`config.mk`:
```
export PLATFORM = ihp-sg13g2
export DESIGN_NAME = reg_bank_mover_flat
export DESIGN_NICKNAME = d
export VERILOG_FILES = /design/src/rtl/reg_bank_mover_pkg.sv /design/src/rtl/reg_bank_mover_if.sv /design/src/rtl/reg_bank_mover_mode_unit.sv /design/src/rtl/reg_bank_mover.sv /design/src/flat_wrapper.sv
export SDC_FILE = /design/constraint.sdc
export NUM_CORES = 1
export LEC_CHECK = 0
export BUFFER_PORTS_ARGS = -buffer_cell sg13g2_buf_4
export CORE_MARGIN = 22
export CORE_UTILIZATION = 50
export CTS_CLUSTER_DIAMETER = 80
export DETAILED_ROUTE_END_ITERATION = 6
export PLACE_DENSITY = 0.77
export SYNTH_ARGS = -nofsm -noshare
export SYNTH_HDL_FRONTEND = slang
export SYNTH_SLANG_ARGS = --single-unit
```
`constraint.sdc`:
```
create_clock -name clock -period 2.39 [get_ports clock]
set_input_delay 0.717 -clock clock [delete_from_list [all_inputs] [get_ports clock]]
set_output_delay 0.717 -clock clock [all_outputs]
set_load 0.1 [all_outputs]
```
`src/rtl/reg_bank_mover_pkg.sv`:
```
// Shared definitions for the register bank with MOVE sequencer.
//   mode_e  : op codes applied to the addressed register while Wn is low
//             (3'b110 / 3'b111 are unassigned and leave the register alone)
//   state_e : MOVE sequencer states
//   addr_in_range : address validity test for non-power-of-2 register counts
package reg_bank_pkg;

  typedef enum logic [2:0] {
    MODE_LOAD = 3'b000,
    MODE_CLR  = 3'b001,
    MODE_INC  = 3'b010,
    MODE_DEC  = 3'b011,
    MODE_SHL  = 3'b100,
    MODE_SHR  = 3'b101
  } mode_e;

  typedef enum logic [1:0] {
    ST_IDLE = 2'd0,
    ST_RD   = 2'd1,
    ST_WR   = 2'd2
  } state_e;

  function automatic logic addr_in_range(input int unsigned addr,
                                         input int unsigned nregs);
    return addr < nregs;
  endfunction

endpackage

```
`src/rtl/reg_bank_mover_if.sv`:
```
// Bus interface for reg_bank_mover.
//   master : driver side (D, Wn, mode, waddr, start, src, dst, raddr out;
//            Q, zero, busy, done in)
//   slave  : register bank side (directions reversed)
interface reg_bank_mover_if #(
  parameter int unsigned WIDTH = 4,
  parameter int unsigned NREGS = 4
) ();
  localparam int unsigned AW = $clog2(NREGS);

  logic [WIDTH-1:0] D;
  logic             Wn;
  logic [2:0]       mode;
  logic [AW-1:0]    waddr;
  logic             start;
  logic [AW-1:0]    src;
  logic [AW-1:0]    dst;
  logic [AW-1:0]    raddr;
  logic [WIDTH-1:0] Q;
  logic             zero;
  logic             busy;
  logic             done;

  modport master (
    output D, Wn, mode, waddr, start, src, dst, raddr,
    input  Q, zero, busy, done
  );

  modport slave (
    input  D, Wn, mode, waddr, start, src, dst, raddr,
    output Q, zero, busy, done
  );
endinterface

```
`src/rtl/reg_bank_mover_mode_unit.sv`:
```
// Combinational per-register op unit.
//   mode     : op select (mode_e encoding)
//   cur      : current value of the target register
//   d        : data bus value used by LOAD
//   nxt      : value to write back
//   wr_valid : 1 when mode is a defined op; 0 means hold (no write)
module reg_mode_unit
  import reg_bank_pkg::*;
#(
  parameter int unsigned WIDTH = 4
) (
  input  logic [2:0]       mode,
  input  logic [WIDTH-1:0] cur,
  input  logic [WIDTH-1:0] d,
  output logic [WIDTH-1:0] nxt,
  output logic             wr_valid
);

  localparam logic [WIDTH-1:0] ONE = WIDTH'(1);

  always_comb begin
    nxt      = cur;
    wr_valid = 1'b1;
    case (mode)
      MODE_LOAD: nxt = d;
      MODE_CLR:  nxt = '0;
      MODE_INC:  nxt = cur + ONE;
      MODE_DEC:  nxt = cur - ONE;
      MODE_SHL:  nxt = {cur[WIDTH-2:0], 1'b0};
      MODE_SHR:  nxt = {1'b0, cur[WIDTH-1:1]};
      default:   wr_valid = 1'b0;
    endcase
  end

endmodule

```
`src/rtl/reg_bank_mover.sv`:
```
// Parametrised register bank with per-register ops and a MOVE sequencer.
//   clock, reset : single clock, asynchronous active-high reset
//   bus.D/Wn/mode/waddr : Wn-strobed op on register waddr (IDLE only)
//   bus.start/src/dst   : register-to-register MOVE request (IDLE, Wn=1)
//   bus.raddr/Q/zero    : combinational read port, Q=0 for bad raddr
//   bus.busy/done       : MOVE in progress / one-cycle commit pulse
module reg_bank_mover
  import reg_bank_pkg::*;
#(
  parameter int unsigned WIDTH = 4,
  parameter int unsigned NREGS = 4
) (
  input  logic           clock,
  input  logic           reset,
  reg_bank_mover_if.slave bus
);

  localparam int unsigned AW = $clog2(NREGS);

  typedef logic [WIDTH-1:0] word_t;

  word_t         regs_q [NREGS];
  word_t         regs_d [NREGS];
  state_e        state_q, state_d;
  logic [AW-1:0] src_q, src_d;
  logic [AW-1:0] dst_q, dst_d;
  word_t         latch_q, latch_d;
  logic          busy_q, busy_d;
  logic          done_q, done_d;

  logic  waddr_ok, raddr_ok, src_ok, dst_ok;
  word_t wr_cur, wr_nxt, rd_data;
  logic  wr_valid;

  assign waddr_ok = addr_in_range(32'(bus.waddr), NREGS);
  assign raddr_ok = addr_in_range(32'(bus.raddr), NREGS);
  assign src_ok   = addr_in_range(32'(src_q), NREGS);
  assign dst_ok   = addr_in_range(32'(dst_q), NREGS);

  assign wr_cur = waddr_ok ? regs_q[bus.waddr] : '0;

  reg_mode_unit #(.WIDTH(WIDTH)) u_mode (
    .mode     (bus.mode),
    .cur      (wr_cur),
    .d        (bus.D),
    .nxt      (wr_nxt),
    .wr_valid (wr_valid)
  );

  always_comb begin
    regs_d  = regs_q;
    state_d = state_q;
    src_d   = src_q;
    dst_d   = dst_q;
    latch_d = latch_q;
    busy_d  = busy_q;
    done_d  = 1'b0;
    case (state_q)
      ST_IDLE: begin
        // A Wn op wins over a simultaneous start; the start is dropped.
        if (!bus.Wn) begin
          if (waddr_ok && wr_valid) regs_d[bus.waddr] = wr_nxt;
        end else if (bus.start) begin
          src_d   = bus.src;
          dst_d   = bus.dst;
          busy_d  = 1'b1;
          state_d = ST_RD;
        end
      end
      ST_RD: begin
        latch_d = src_ok ? regs_q[src_q] : '0;
        state_d = ST_WR;
      end
      ST_WR: begin
        // A bad src or dst still completes the sequence but commits nothing.
        if (src_ok && dst_ok) regs_d[dst_q] = latch_q;
        done_d  = 1'b1;
        busy_d  = 1'b0;
        state_d = ST_IDLE;
      end
      default: begin
        busy_d  = 1'b0;
        state_d = ST_IDLE;
      end
    endcase
  end

  always_ff @(posedge clock or posedge reset) begin
    if (reset) begin
      regs_q  <= '{default: '0};
      state_q <= ST_IDLE;
      src_q   <= '0;
      dst_q   <= '0;
      latch_q <= '0;
      busy_q  <= 1'b0;
      done_q  <= 1'b0;
    end else begin
      regs_q  <= regs_d;
      state_q <= state_d;
      src_q   <= src_d;
      dst_q   <= dst_d;
      latch_q <= latch_d;
      busy_q  <= busy_d;
      done_q  <= done_d;
    end
  end

  assign rd_data  = raddr_ok ? regs_q[bus.raddr] : '0;
  assign bus.Q    = rd_data;
  assign bus.zero = (rd_data == '0);
  assign bus.busy = busy_q;
  assign bus.done = done_q;

endmodule
```
`src/flat_wrapper.sv`:
```
// flat-port wrapper written by rule: the top's interface ports become plain ports
module reg_bank_mover_flat import reg_bank_pkg::*;
#(
  parameter int unsigned WIDTH = 4,
  parameter int unsigned NREGS = 4
)
  (clock, reset, bus_D, bus_Wn, bus_mode, bus_waddr, bus_start, bus_src, bus_dst, bus_raddr, bus_Q, bus_zero, bus_busy, bus_done);
  reg_bank_mover_if #(.WIDTH(WIDTH), .NREGS(NREGS)) bus_i ();
  input  logic clock;
  input  logic reset;
  input wire logic [$bits(bus_i.D)-1:0] bus_D;
  input wire logic [$bits(bus_i.Wn)-1:0] bus_Wn;
  input wire logic [$bits(bus_i.mode)-1:0] bus_mode;
  input wire logic [$bits(bus_i.waddr)-1:0] bus_waddr;
  input wire logic [$bits(bus_i.start)-1:0] bus_start;
  input wire logic [$bits(bus_i.src)-1:0] bus_src;
  input wire logic [$bits(bus_i.dst)-1:0] bus_dst;
  input wire logic [$bits(bus_i.raddr)-1:0] bus_raddr;
  output wire logic [$bits(bus_i.Q)-1:0] bus_Q;
  output wire logic [$bits(bus_i.zero)-1:0] bus_zero;
  output wire logic [$bits(bus_i.busy)-1:0] bus_busy;
  output wire logic [$bits(bus_i.done)-1:0] bus_done;
  assign bus_i.D = bus_D;
  assign bus_i.Wn = bus_Wn;
  assign bus_i.mode = bus_mode;
  assign bus_i.waddr = bus_waddr;
  assign bus_i.start = bus_start;
  assign bus_i.src = bus_src;
  assign bus_i.dst = bus_dst;
  assign bus_i.raddr = bus_raddr;
  assign bus_Q = bus_i.Q;
  assign bus_zero = bus_i.zero;
  assign bus_busy = bus_i.busy;
  assign bus_done = bus_i.done;
  reg_bank_mover #(.WIDTH(WIDTH), .NREGS(NREGS)) u_core (.clock(clock), .reset(reset), .bus(bus_i));
endmodule
```
==> results of run 1 <==
critical path, delay by kind of cell:
kind | cells | cell delay, ps
multiplexers | 1 | 260
buffers and inverters | 2 | 300
AND/OR/NAND/NOR | 1 | 150
power by group:
part | switching (mW) | internal (mW)
registers | 0.159 | 0.863
logic | 0.354 | 0.304
clock network | 0.0900 | 0.0773
synth_stat cells, types with 2 or more instances:
cell	number	area share
and4_1	2	0.0086
nand3b_1	3	0.011
nand4_1	3	0.0097
or2_1	5	0.013
nand2b_1	6	0.016
o21ai_1	11	0.030
dfrbpq_1	28	0.41
buf_16	2	0.027
mux2_1	12	0.065
nor2b_1	4	0.011
nor4_1	2	0.0065
and3_1	3	0.011
mux4_1	11	0.12
mux2_2	2	0.012
a221oi_1	14	0.060
nand2_1	3	0.0065
a21oi_1	11	0.030
xnor2_1	2	0.0086
inv_1	14	0.023
a21o_1	2	0.0075
nor3_1	2	0.0054
buf_1	3	0.0065
nand3_1	7	0.019
and2_1	5	0.013
nor2_1	15	0.032
per-layer routing:
| layer | vias to the layer above | GRT usage |
|---|---|---|
| Metal4 | 2 | 0.00209 |
| Metal2 | 739 | 0.157 |
| Metal3 | 71 | 0.0846 |
| Metal1 | 774 | - |
| Metal5 | - | 0 |
sequential cells by signal, summed over array words and instances (netlist names):
name	cells
u_core.regs_q	16
u_core.latch_q	4
u_core.dst_q	2
u_core.src_q	2
u_core.state_q	2
u_core.bus.busy	1
u_core.bus.done	1
final cells by class:
cell class                 count  area share
multi-input combinational    131       0.479
sequential                    28       0.368
timing repair buffer          33       0.113
inverter                      14      0.0204
clock buffer                   5      0.0195
cells by family after synthesis:
kind of cell           share of synthesized area
AND/OR/NAND/NOR                            0.183
AO/OA/AOI/OAI                              0.130
flip-flops                                 0.406
multiplexers                               0.201
buffers and inverters                     0.0672
XOR/XNOR                                  0.0129
worst max path at each step:
stage | start | end | cells after the start
2_1_floorplan | bus_raddr[0] | bus_zero | 3
3_3_place_gp | bus_raddr[0] | bus_zero | 4
3_5_place_dp | bus_raddr[0] | bus_zero | 4
4_1_cts | bus_raddr[0] | bus_zero | 4
5_1_grt | bus_raddr[0] | bus_zero | 4
6_report | bus_raddr[0] | bus_zero | 4
through the flow:
| step | cell area, um2 | hold slack [ps] | setup TNS, ps |
|---|---|---|---|
| 2_1_floorplan | 3420 | 282 | -357 |
| 3_3_place_gp | 3660 | 299 | 0 |
| 3_5_place_dp | 3660 | 306 | 0 |
| 4_1_cts | 3730 | 320 | 0 |
| 5_1_grt | 3730 | 332 | 0 |
| 6_report | 3730 | 319 | 0 |
==> metrics, run 1 <==
vias=1,586; #FFs+latches synth=28; post-synthesis cell type count=33; ant diodes=0; WL/cell=31.9 um; highest metal used=Metal5; Max Buffers Root-to-Sink=2; Core Area=6480 um2; fillers=330; Skew-Pair Late Insertion Delay=190 ps; starting density of the core=0.521; Worst Hold Endpoint=u_core.bus.busy$_DFFE_PP0P_; critical path startpoint category=input pin; Slew Limit Fails=0; Ys Warns=1; clk_skew=4.90 ps; Register Area=1370 um2; relative slew slack=0.802; die width=126 um; detailed placement HPWL=5.47 mm; Final setup viols=0; CTS tree=built; clock sink total=28; WL Metal3=2.84 mm; cell mode on critical path=buf_4; gr usage total=0.0585; clk root buf=buf_4; syn_area_per_cell=18.7 um2; Util after Layout=0.576; Reg-to-Reg End=u_core.regs_q[7]$_DFFE_PP0P_; FF-to-FF path depth=5; # resized after CTS=0; die area=15,900 um2; highest clock rate=467 MHz; clock slew at reported path FFs=50 ps; TritonCTS Buffers=5; chip height=126 um; DRC viols=0; Post-Place Setup Slack=248 ps; crit path DAT=1420 ps; nets@finish=232; RSZ-0062 raised after global routing=false; status=finished clean; Tap Cells=0; share of layout cells above drive strength 1=0.171; routed vias/inst=7.52; worst setup path class=input pin to primary output; reg-to-reg startpoint=u_core.regs_q[1]$_DFFE_PP0P_; Max Cap Violations=0; max incr delay on CP=260 ps; crit path capture type=primary output; initial DRC count=77; CP max stage cell=mux4_1; VDD IR-drop max=0.00501 V; Hold Crit Start=u_core.bus.busy$_DFFE_PP0P_; # placed instances=206; number of cell rows=21; area of the multi-input gates=1790 um2; Congestion Overflow GR=0; Antenna Nets Post-Route=0; crit-path max FO=4; hold crit path type=register to register; Hold Path Depth=1; Most used DFF post-synth=dfrbpq_1; Post-Route WL=6.74 mm; Fin. Hold Viols=0; Metal2 wire length=3.57 mm; most common cell after layout, fill and taps aside=buf_4; global-route wire length before repair=10.5 mm; total power=1.85 mW; max-fanout violation count=0; Cell Chain, Critical Path=buf_4 -> mux4_1 -> nor4_2 -> buf_4; io pins=26; net count after synthesis=199; Post-CTS Setup Bufs=0; synthesis-to-layout area growth=10.5%; Worst EP required=1670 ps; hold_buf cts=0; Cells after Synth=180; Non-Filler Instances=211; routed length on Metal4=323 um; Slew @ Worst Pin=496 ps; synthesized cell area=3370 um2; r2r setup slk=940 ps; initial antenna violation count=0; Pre-antenna DRT Iters=4; most frequent cells in the layout=buf_4 (30), dfrbpq_1 (28), nor2_1 (15); port bufs=25; H-tree depth=2; LEAKAGE=196 nW; Setup WS post-layout=251 ps; Tmin final=2140 ps; Routability Congestion=0.540; PD cells=495 nW/um2; Tcrit/Tclk final=0.895; Seq/Total Area, Yosys=0.406; largest net degree at the start of global routing=9; vias in the first global route=1,585
Power figures use the tool's default switching activity.
==> run 2, diff against run 1 <==
Settings changed: CORE_UTILIZATION 50 to 55, PLACE_DENSITY 0.77 to 0.83.
==> run 2 against run 1 <==
Combinational power is 0.6% lower. Clock power is 6% higher. Sequential power about the same. Clock-buffer cell count is the same. Largest cell class unchanged.
==> metrics, run 2 (synthesized netlist as in run 1, its figures left out) <==
status=finished clean; initial antenna violation count=0 (unchanged); max FFs per register=16 (unchanged); port bufs=25 (unchanged); biggest regs=u_core.regs_q: 16 flops, u_core.latch_q: 4 flops; worst setup path class=input pin to primary output; Fin Setup TNS=0 ps (unchanged); highest clock rate=467 MHz (-0.12%); nets@finish=231 (-0.43%); die area=15,000 um2 (-6.0%); Post-Place Setup Slack=242 ps (-6.21 ps); Max Buffers Root-to-Sink=2 (unchanged); Critical Path Start=bus_raddr[0]; crit path capture type=primary output; chip height=122 um (-3.0%); global-route wire length before repair=10.5 mm (-0.28%); crit path DAT=1420 ps (about the same); synthesis-to-layout area growth=10.3%; hold crit path type=register to register; relative slew slack=0.850 (+0.0481); # resized after CTS=0 (unchanged); Tcrit/Tclk final=0.896 (+0.00107); largest net degree at the start of global routing=9 (unchanged); Skew-Pair Late Insertion Delay=200 ps (about the same); clk_skew=7.92 ps (+3.02 ps); Hold Crit Start=u_core.bus.busy$_DFFE_PP0P_; reg-to-reg startpoint=u_core.regs_q[13]$_DFFE_PP0P_; r2r setup slk=980 ps (+40 ps); crit-path max FO=4 (unchanged); gr usage total=0.0639 (+0.00534); initial DRC count=101 (+31%); Cell Chain, Critical Path=buf_4 -> mux4_1 -> nor4_2 -> buf_4; Fin. Hold Viols=0 (unchanged); Routability Congestion=0.485 (-10%); Pre-antenna DRT Iters=4 (unchanged); Setup WS post-layout=248 ps (-2.57 ps); starting density of the core=0.571 (+0.0495); WL/cell=31.8 um (-0.34%); Core Area=5910 um2 (-8.7%); Hold Path Depth=1 (unchanged); Reg-to-Reg End=u_core.regs_q[1]$_DFFE_PP0P_; Slew @ Worst Pin=375 ps (-121 ps); share of layout cells above drive strength 1=0.176 (+0.00557); FF-to-FF path depth=5 (unchanged); TritonCTS Buffers=5 (unchanged); PD cells=496 nW/um2 (about the same); CP max stage cell=mux4_1; max-fanout violation count=0 (unchanged); clock slew at reported path FFs=50 ps (about the same); DRC viols=0 (unchanged); critical path's top delay family=buffers and inverters; CTS tree=built; Slew Limit Fails=0 (unchanged); Worst Hold Endpoint=u_core.bus.busy$_DFFE_PP0P_; Final setup viols=0 (unchanged); max incr delay on CP=260 ps (about the same); hold_buf cts=0 (unchanged); clk root buf=buf_4; detailed placement HPWL=5.45 mm (-0.33%); Util after Layout=0.629 (+0.0538); Tmin final=2140 ps (+2.57 ps); ant diodes=0 (unchanged); Congestion Overflow GR=0 (unchanged); Post-CTS Setup Bufs=0 (unchanged); Post-Route WL=6.68 mm (-0.82%); routed vias/inst=7.66 (+1.9%); io pins=26 (unchanged); Worst EP required=1670 ps (about the same); Most flops, register=u_core.regs_q; cell mode on critical path=buf_4; Max Cap Violations=0 (unchanged); vias in the first global route=1,599 (+0.88%); Finished Cell Area=3720 um2 (-0.15%); Antenna Nets Post-Route=0 (unchanged); critical path startpoint category=input pin; RSZ-0062 raised after global routing=false; vias=1,608 (+1.4%); Tap Cells=0 (unchanged); number of cell rows=20 (-4.8%); VDD IR-drop max=0.00473 V (-5.5%); number of buffers and inverters on the critical path=2 (unchanged); most common cell after layout, fill and taps aside=buf_4; clock sink total=28 (unchanged); total power=1.85 mW (about the same); die width=122 um (-3.0%); LEAKAGE=162 nW (-18%); most frequent cells in the layout=buf_4 (30), dfrbpq_1 (28), nor2_1 (15); Placement Cell Area=3650 um2 (-0.15%); H-tree depth=2 (unchanged)
run 2: changes by cell type in the layout (fill, tap and decap cells not counted), sizes merged:
cell / previous run / this run
buf: 38 / 37
run 2: worst reg2reg max path, stage delays in order, from the launching register on:
cell,delay [ps]
dfrbpq_1,230
mux4_1,310
xnor2_1,140
xnor2_1,110
a221oi_1,320
a221oi_1,160
run 2: layout make-up:
cell class / instances / area (um2)
Clock buffer: 5 / 72.6
Fill cell: 287 / 2190
Inverter: 14 / 76.2
Multi-Input combinational cell: 131 / 1790
Sequential cell: 28 / 1370
Timing Repair Buffer: 32 / 415
run 2: report_power, final:
group | total [mW] | internal, mW | switching (mW)
clock | 0.178 | 0.0776 | 0.100
sequential | 1.02 | 0.863 | 0.153
combinational | 0.653 | 0.304 | 0.349
total | 1.85 | 1.24 | 0.602
run 2: how the worst max path moves through the flow:
stage	end	slack [ps]	cells after the start
floorplan	bus_zero	-360	3
finish	bus_zero	250	4
detailed placement	bus_zero	240	4
global route	bus_zero	220	4
CTS	bus_zero	240	4
global placement	bus_zero	260	4
run 2: per-stage QoR:
stage / hold slack (ps) / std cells
finish: 321 / 210
global route: 332 / 210
CTS: 323 / 210
detailed placement: 312 / 205
global placement: 304 / 205
floorplan: 282 / 180
run 2: layer usage:
| layer | wire (um) | global-route usage | vias up |
|---|---|---|---|
| Metal1 | - | - | 772 |
| Metal2 | 3280 | 0.165 | 743 |
| Metal3 | 2800 | 0.0961 | 80 |
| Metal4 | 466 | 0.000984 | 13 |
| Metal5 | 133 | 0.00225 | - |
==> run 3, diff against run 2 <==
Settings changed: CORE_UTILIZATION 55 to 53, PLACE_DENSITY 0.83 to 0.84.
Clock period 2.39 ns to 1.9 ns, I/O delays scaled along.
==> run 3 against run 2 <==
Power is 26% higher. Clock power is 21% higher. Sequential share of layout area is 0.27 points lower. Die area is 2.4% higher. Clock-buffer cell count stayed put. Largest cell class unchanged. Final cell count is 1.9% higher. Design area is 0.73% higher.
==> metrics, run 3 (synthesized netlist as in run 1, its figures left out) <==
status=finished clean; most common cell after layout, fill and taps aside=buf_4; starting density of the core=0.560 (-0.0103); most frequent cells in the layout=buf_4 (30), dfrbpq_1 (28), nor2_1 (15); Antenna Nets Post-Route=0 (unchanged); Post-CTS Setup Bufs=0 (unchanged); Metal3 Use GR=0.0922 (-0.00389); # placed instances=209 (+2.0%); nets@finish=235 (+1.7%); VDD IR-drop max=0.00245 V (-48%); Skew-Pair Late Insertion Delay=200 ps (about the same); CP max stage cell=mux4_1; chip height=124 um (+1.2%); r2r setup slk=540 ps (-440 ps); global-route wire length before repair=10.6 mm (+0.96%); clk_skew=10.3 ps (+2.41 ps); Tcrit/Tclk final=0.967; Tmin final=1840 ps; Placement Cell Area=3680 um2 (+0.75%); Tap Cells=0 (unchanged); PD cells=620 nW/um2 (+25%); clock sink total=28 (unchanged); clk root buf=buf_4; synthesis-to-layout area growth=11.1%; Congestion Overflow GR=0 (unchanged); ant diodes=0 (unchanged); Final setup viols=0 (unchanged); Critical Path Start=bus_raddr[0]; crit path capture type=primary output; critical path startpoint category=input pin; H-tree depth=2 (unchanged); total power=2.33 mW (+26%); max-fanout violation count=0 (unchanged); routed vias/inst=7.43 (-3.0%); WL/cell=31.5 um (-1.2%); max incr delay on CP=250 ps (about the same); die width=124 um (+1.2%); Metal2 Use GR=0.156 (-0.00905); reg-to-reg startpoint=u_core.regs_q[13]$_DFFE_PP0P_; initial antenna violation count=0 (unchanged); largest net degree at the start of global routing=9 (unchanged); Core Area=6020 um2 (+1.8%); relative slew slack=0.869 (+0.0186); Max Buffers Root-to-Sink=2 (unchanged); Worst EP required=1330 ps (-340 ps); port bufs=25 (unchanged); LEAKAGE=164 nW (+1.7%); detailed placement HPWL=5.19 mm (-4.7%); Pre-antenna DRT Iters=4 (unchanged); Finished Cell Area=3750 um2 (+0.73%); die area=15,300 um2 (+2.4%); CTS tree=built; # resized after CTS=0 (unchanged); Slew @ Worst Pin=329 ps (-46.6 ps); TritonCTS Buffers=5 (unchanged); Max Cap Violations=0 (unchanged); gr usage total=0.0602 (-0.00362); clock slew at reported path FFs=50 ps (about the same); Non-Filler Instances=214 (+1.9%); Util after Layout=0.623 (-0.00686); crit path DAT=1270 ps (-150 ps); Routability Congestion=0.529 (+9.2%); Setup WS post-layout=62.7 ps (-185 ps); max FFs per register=16 (unchanged); DRC viols=0 (unchanged); gr busiest metal=Metal2; crit path capture=bus_zero; worst setup path class=input pin to primary output; biggest regs=u_core.regs_q: 16 flops, u_core.latch_q: 4 flops; Cell Chain, Critical Path=buf_4 -> mux4_1 -> nor4_2 -> buf_4; cell mode on critical path=buf_4; crit-path max FO=4 (unchanged); Reg-to-Reg End=u_core.regs_q[3]$_DFFE_PP0P_; Post-Route WL=6.73 mm (+0.70%); grt Metal4 use=0.00122 (+0.000234); hold crit path type=register to register; initial DRC count=85 (-16%); vias=1,589 (-1.2%); share of layout cells above drive strength 1=0.168 (-0.00797); highest clock rate=544 MHz; hold_buf cts=0 (unchanged); Stages on worst setup path=4 (unchanged); Most flops, register=u_core.regs_q; io pins=26 (unchanged); Post-Place Setup Slack=63.5 ps (-178 ps); RSZ-0062 raised after global routing=false; vias in the first global route=1,589 (-0.63%); Fin. Hold Viols=0 (unchanged); number of cell rows=20 (unchanged); FF-to-FF path depth=5 (unchanged); Slew Limit Fails=0 (unchanged); number of buffers and inverters on the critical path=2 (unchanged); critical path's top delay family=buffers and inverters
[run 3: area by class of cell]
type / count / area (um2)
Fill cell: 297 / 2270
Multi-Input combinational cell: 131 / 1790
Sequential cell: 28 / 1370
Timing Repair Buffer: 36 / 443
Inverter: 14 / 76.2
Clock buffer: 5 / 72.6
[run 3: per-layer routing]
| layer | wire, um | vias up |
|---|---|---|
| Metal1 | - | 782 |
| Metal2 | 3430 | 729 |
| Metal4 | 360 | 8 |
| Metal3 | 2900 | 70 |
| Metal5 | 39 | - |
[run 3: worst min-delay path by stage]
stage | depth (start not counted) | from | slack, ps | to
5_1_grt | 1 | u_core.bus.busy$_DFFE_PP0P_ | 330 | u_core.bus.busy$_DFFE_PP0P_
3_5_place_dp | 1 | u_core.bus.busy$_DFFE_PP0P_ | 310 | u_core.bus.busy$_DFFE_PP0P_
2_1_floorplan | 1 | u_core.state_q[0]$_DFFE_PP0P_ | 280 | u_core.bus.done$_DFF_PP0_
3_3_place_gp | 1 | u_core.state_q[0]$_DFFE_PP0P_ | 300 | u_core.bus.done$_DFF_PP0_
6_report | 1 | u_core.bus.busy$_DFFE_PP0P_ | 320 | u_core.bus.busy$_DFFE_PP0P_
4_1_cts | 1 | u_core.bus.busy$_DFFE_PP0P_ | 320 | u_core.bus.busy$_DFFE_PP0P_
[run 3: through the flow]
step | setup TNS (ps) | hold WS [ps]
finish | 0 | 318
global route | 0 | 333
CTS | 0 | 321
detailed placement | 0 | 308
global placement | 0 | 302
floorplan | -553 | 282
[run 3: where the power goes]
part | internal, mW | total (mW) | switching, mW
Sequential | 1.09 | 1.28 | 0.196
Combinational | 0.388 | 0.830 | 0.442
Clock | 0.0974 | 0.216 | 0.118
Total | 1.57 | 2.33 | 0.756
